`config.mk`:
```
export PLATFORM = ihp-sg13g2
export DESIGN_NAME = cpu_sequencer
export DESIGN_NICKNAME = d
export VERILOG_FILES = /design/src/rtl/cpu_seq_pkg.sv /design/src/rtl/cpu_sequencer_mem_wait_timer.sv /design/src/rtl/cpu_sequencer.sv
export SDC_FILE = /design/constraint.sdc
export NUM_CORES = 1
export LEC_CHECK = 0
export BUFFER_PORTS_ARGS = -buffer_cell sg13g2_buf_2
export CAP_MARGIN = 0
export CORE_UTILIZATION = 49
export DETAILED_ROUTE_END_ITERATION = 8
export GPL_TIMING_DRIVEN = 0
export PLACE_DENSITY = 0.87
export SYNTH_ARGS = -nofsm -noshare
export SYNTH_HDL_FRONTEND = slang
export SYNTH_SLANG_ARGS = --single-unit
```
`constraint.sdc`:
```
create_clock -name clk -period 1.4 [get_ports clk]
set_input_delay 0.21 -clock clk [delete_from_list [all_inputs] [get_ports clk]]
set_output_delay 0.21 -clock clk [all_outputs]
set_load 0.01 [all_outputs]
```
`src/rtl/cpu_seq_pkg.sv`:
```
// Shared definitions for the multi-cycle control sequencer.
// State encodings, state width and the default memory wait limit.
package cpu_seq_pkg;

  localparam int ST_W = 3;

  typedef logic [ST_W-1:0] state_t;

  localparam state_t S_HALT  = 3'd0;
  localparam state_t S_FETCH = 3'd1;
  localparam state_t S_DEC   = 3'd2;
  localparam state_t S_EXEC  = 3'd3;
  localparam state_t S_MEM   = 3'd4;
  localparam state_t S_WB    = 3'd5;
  localparam state_t S_ERROR = 3'd6;

  localparam int MEM_WAIT_MAX_DEF = 15;

endpackage

```
`src/rtl/cpu_sequencer_mem_wait_timer.sv`:
```
// Memory wait-state counter shared by FETCH and MEM.
// Ports: clk, rst (sync, active-low), clr, inc in; expired out.
module mem_wait_timer
  import cpu_seq_pkg::*;
#(
  parameter int MEM_WAIT_MAX = MEM_WAIT_MAX_DEF
) (
  input  logic clk,
  input  logic rst,
  input  logic clr,
  input  logic inc,
  output logic expired
);

  localparam int CW =
    (MEM_WAIT_MAX < 1) ? 1 : $clog2(MEM_WAIT_MAX + 1);

  logic [CW-1:0] cnt_q;
  logic [CW-1:0] cnt_d;

  assign expired = (cnt_q == CW'(MEM_WAIT_MAX));

  // Hold at the limit; the sequencer leaves the
  // waiting state on the same edge anyway.
  always_comb begin
    cnt_d = cnt_q;
    if (clr)
      cnt_d = '0;
    else if (inc && !expired)
      cnt_d = cnt_q + CW'(1);
  end

  always_ff @(posedge clk) begin
    if (!rst)
      cnt_q <= '0;
    else
      cnt_q <= cnt_d;
  end

endmodule

```
`src/rtl/cpu_sequencer.sv`:
```
// Multi-cycle FETCH/DECODE/EXECUTE/MEM/WB sequencer with debug control.
// Ports: run/step/halt_req, dec_* and mem_ready in; enables, status, retired out.
module cpu_sequencer
  import cpu_seq_pkg::*;
#(
  parameter int MEM_WAIT_MAX = MEM_WAIT_MAX_DEF,
  parameter int CNT_W        = 32
) (
  input  logic             clk,
  input  logic             rst,
  input  logic             run,
  input  logic             step,
  input  logic             halt_req,
  input  logic             dec_RegWE,
  input  logic             dec_MemWE,
  input  logic             dec_load,
  input  logic             illegal,
  input  logic             mem_ready,
  output logic             mem_req,
  output logic             ir_en,
  output logic             pc_en,
  output logic             reg_we,
  output logic             mem_we,
  output logic             halted,
  output logic             err,
  output logic [ST_W-1:0]  state,
  output logic [CNT_W-1:0] retired
);

  state_t           state_q, state_d;
  logic             step_q, step_d;
  logic             single_q, single_d;
  logic             hpend_q, hpend_d;
  logic [CNT_W-1:0] ret_q, ret_d;

  logic step_rise;
  logic in_wait;
  logic expired;
  logic stop_wb;

  assign step_rise = step & ~step_q;
  assign step_d    = step;

  assign in_wait = (state_q == S_FETCH) ||
                   (state_q == S_MEM);

  // Counter is held clear outside FETCH/MEM, so it
  // starts at zero on every entry.
  mem_wait_timer #(
    .MEM_WAIT_MAX(MEM_WAIT_MAX)
  ) u_timer (
    .clk    (clk),
    .rst    (rst),
    .clr    (~in_wait),
    .inc    (in_wait & ~mem_ready),
    .expired(expired)
  );

  // A halt_req seen in WB itself still stops at this boundary.
  assign stop_wb = single_q | hpend_q |
                   halt_req | ~run;

  always_ff @(posedge clk) begin
    if (!rst) begin
      state_q  <= S_HALT;
      step_q   <= 1'b0;
      single_q <= 1'b0;
      hpend_q  <= 1'b0;
      ret_q    <= '0;
    end else begin
      state_q  <= state_d;
      step_q   <= step_d;
      single_q <= single_d;
      hpend_q  <= hpend_d;
      ret_q    <= ret_d;
    end
  end

  always_comb begin
    state_d  = state_q;
    single_d = single_q;
    hpend_d  = hpend_q |
               (halt_req && state_q != S_HALT);
    ret_d    = ret_q;
    unique case (state_q)
      S_HALT: begin
        if (run) begin
          state_d = S_FETCH;
        end else if (step_rise) begin
          state_d  = S_FETCH;
          single_d = 1'b1;
        end
      end
      S_FETCH: begin
        if (mem_ready)
          state_d = S_DEC;
        else if (expired)
          state_d = S_ERROR;
      end
      S_DEC: begin
        state_d = illegal ? S_ERROR : S_EXEC;
      end
      S_EXEC: begin
        state_d = (dec_load || dec_MemWE) ?
                  S_MEM : S_WB;
      end
      S_MEM: begin
        if (mem_ready)
          state_d = S_WB;
        else if (expired)
          state_d = S_ERROR;
      end
      S_WB: begin
        state_d  = stop_wb ? S_HALT : S_FETCH;
        single_d = 1'b0;
        hpend_d  = 1'b0;
        ret_d    = ret_q + CNT_W'(1);
      end
      S_ERROR: begin
        state_d = S_ERROR;
      end
      default: begin
        state_d = S_ERROR;
      end
    endcase
  end

  always_comb begin
    mem_req = 1'b0;
    ir_en   = 1'b0;
    pc_en   = 1'b0;
    reg_we  = 1'b0;
    mem_we  = 1'b0;
    halted  = 1'b0;
    err     = 1'b0;
    unique case (state_q)
      S_HALT: begin
        halted = 1'b1;
      end
      S_FETCH: begin
        mem_req = 1'b1;
        ir_en   = mem_ready;
      end
      S_MEM: begin
        mem_req = 1'b1;
        mem_we  = dec_MemWE;
      end
      S_WB: begin
        reg_we = dec_RegWE;
        pc_en  = 1'b1;
      end
      S_ERROR: begin
        halted = 1'b1;
        err    = 1'b1;
      end
      default: begin
        mem_req = 1'b0;
      end
    endcase
  end

  assign state   = state_q;
  assign retired = ret_q;

endmodule

```
==> metrics.txt <==
register bit count reported by yosys 42; largest net degree at the start of global routing 9; Syn Inst Count around 230; WHS Endpoint step_q; most frequent cells in the layout buf_2 (53), tiehi (42), dfrbpq_1 (40); Final Hold Fails 0; # IOs between 50 and 60; Worst-path clk slew ~0.040 ns; DP Wirelength between 5000 and 6000 um; crit-path max FO 8; skew final ~0.0031 ns; DRC 0; Pleak 192 nW; initial core utilization approximately 51%; Worst R2R Start retired[8]; Inserted Diodes 0; FF-to-FF End retired[31]; H-tree levels 3; XOR/XNOR Fraction of Synth Area around 11%; Setup TNS 0 ns; Vias/cell around 5.3; Final GP Congestion 0.472; final hold slack about 0.13 ns; area leader, netlist dfrbpq_1; unrepaired setup endpoints after global routing yes; netlist area before placement between 3000 and 4000 um2; gr usage total ~6.8%; Top Family by Delay on Critical Path simple AND/OR/NAND/NOR gates; kind of critical path reg2reg; DRT antenna net count 0; worst slew pin tran about 0.23 ns; share of layout cells above drive strength 1 22.3%; Cell Count, Final, Fillers Out ~360; WHS Path Cells 2; result of the run finished, final reports clean; critical path cell sequence nand3_1 > buf_4 > nor3_2 > nand4_1 > buf_1 > buf_4 > or3_1 > a21oi_2; mux share of post-synthesis cell area less than 1%; Crit-path slowest cell dfrbpq_1; Final min period 1.33 ns; CTS Buf Count 9; worst skew pair latency 0.22 ns; average size of a mapped cell 17.1 um2; die width roughly 130 um; Cells after DPL 335; root buffer cell buf_4; top cells by area, synth dfrbpq_1 (52%), xor2_1 (7.3%), nor2_1 (6.0%), nand4_1 (3.8%), xnor2_1 (3.6%); number of distinct library cells after synthesis 28; most common cell after layout, fill and taps aside buf_2; reg2reg setup slack about 0.074 ns; CP peak stage delay about 0.25 ns; Worst VDD drop roughly 0.0039 V; Synth top area share roughly half; Die Span Y approximately 130 um; Slew Limit Fails 0; R2R depth 8; CP required 1.50 ns; Top cell by count, worst path buf_4; Achievable Freq about 750 MHz; largest family of logic cells by synthesized area simple AND/OR/NAND/NOR gates; first-pass iteration count of the detailed router 4; CP arrival 1.42 ns; CTS tree done; simple-gate share of the synthesized area around 27%; nets about 370; worst hold path type in2reg; fin crit share 94.7%; final wirelength around 7600 um; Hold Crit Start step; endpoints failing setup 0; Synth-to-Final Area Change 29.4%; num rows 23; Buf/Inv on CP 3; yosys warns 1; port buffer count 51; first-pass GRT wire length ~12000 um; Core Area approximately 7800 um2; WL/cell 20.8 um; CP Capture Type flop; GR Overflow Total 0; CTS Hold Bufs 0; final core area utilization between 60 and 70%; max cap viols 0; clock buffer depth 2; via count ~1.9k; CTS sink count 42; max-fanout violation count 0; DIE AREA 15700 um2; sequential share of the synthesized area 51.7%; DRT iter0 DRCs between 80 and 90; power per standard cell area about 460 nW/um2; tapcell count 0; vias in the first global route roughly 1.9k; initial antenna violation count 0; crit path launch type flop; compound-gate portion of the synthesized area about 5.4%; Rel. slew slack between 90% and 100%
[layout make-up]
| cell class | count | area (um2) |
|---|---|---|
| inverters | 11 | 59.9 |
| fillers | 393 | 2650 |
| tie cells | 42 | 305 |
| repair buffers | 75 | 719 |
| multi-input cells | 171 | 1770 |
| clock inverters | 6 | 32.7 |
| flip-flops and latches | 42 | 2060 |
| plain buffers | 7 | 67.1 |
| clock buffers | 9 | 131 |
[metal layers]
metal   vias to the layer above  global-route usage (%)  routed length, um
Metal3                       23                    10.1               3120
Metal4                        0                   0.122                162
Metal1                     1037                       -                  -
Metal5                        -                       0                  0
Metal2                      847                    18.2               4270
[report_power, final]
group          internal (W)  switching [W]  total (W)
sequential          0.00165     0.00000981    0.00166
clock              0.000249       0.000273   0.000522
combinational     0.0000766       0.000113   0.000190
[worst max-delay path by stage]
stage	start	end	depth (start not counted)
final	retired[8]	retired[31]	8
after detailed placement	state[2]	retired[23]	10
after global placement	state[2]	retired[18]	6
after global routing	retired[8]	retired[31]	8
after floorplan	state[2]	retired[18]	6
after CTS	retired[11]	retired[22]	5
[synthesized netlist by cell type]
cell type / n
o21ai_1: 13
nand3b_1: 1
nor2b_1: 4
xnor2_1: 10
inv_1: 11
nor3_1: 7
nand2_1: 15
nand3_1: 14
or3_1: 6
nor2_1: 33
a21oi_1: 8
buf_1: 6
and4_1: 2
and2_1: 12
nand2b_1: 2
a22oi_1: 1
mux2_1: 1
or2_2: 2
xor2_1: 20
buf_8: 1
buf_16: 1
nor4_1: 2
tiehi: 1
nand4_1: 14
nor4_2: 2
and3_1: 1
dfrbpq_1: 42
a221oi_1: 1
[flip-flops by register name, summed over array words and instances, names as in the netlist]
signal,flops
state,3
single_q,1
hpend_q,1
retired,32
step_q,1
u_timer.cnt_q,4
[logic make-up after synthesis]
kind of cell,count (synthesis)
other,1
flip-flops,42
multiplexers,1
AND/OR/NAND/NOR,117
XOR/XNOR,30
AO/OA/AOI/OAI,23
buffers and inverters,19
[stage by stage]
step | area (um2) | setup slack (ns) | total power, W
floorplan | 4280 | 0.00587 | 0.00180
global placement | 4740 | -0.234 | 0.00185
detailed placement | 4810 | -0.525 | 0.00187
CTS | 5080 | 0.0161 | 0.00238
global route | 5150 | -0.0143 | 0.00246
finish | 5150 | 0.0741 | 0.00237
[what timing repair did]
item | in CTS | in global routing
gates resized for setup | 16 | 4
endpoints found under the hold margin | 0 | 0
setup buffers | 8 | 7
setup endpoints to repair | 28 | 20
pin swaps | 6 | 8
No activity file was read; power rests on OpenSTA's default activity.
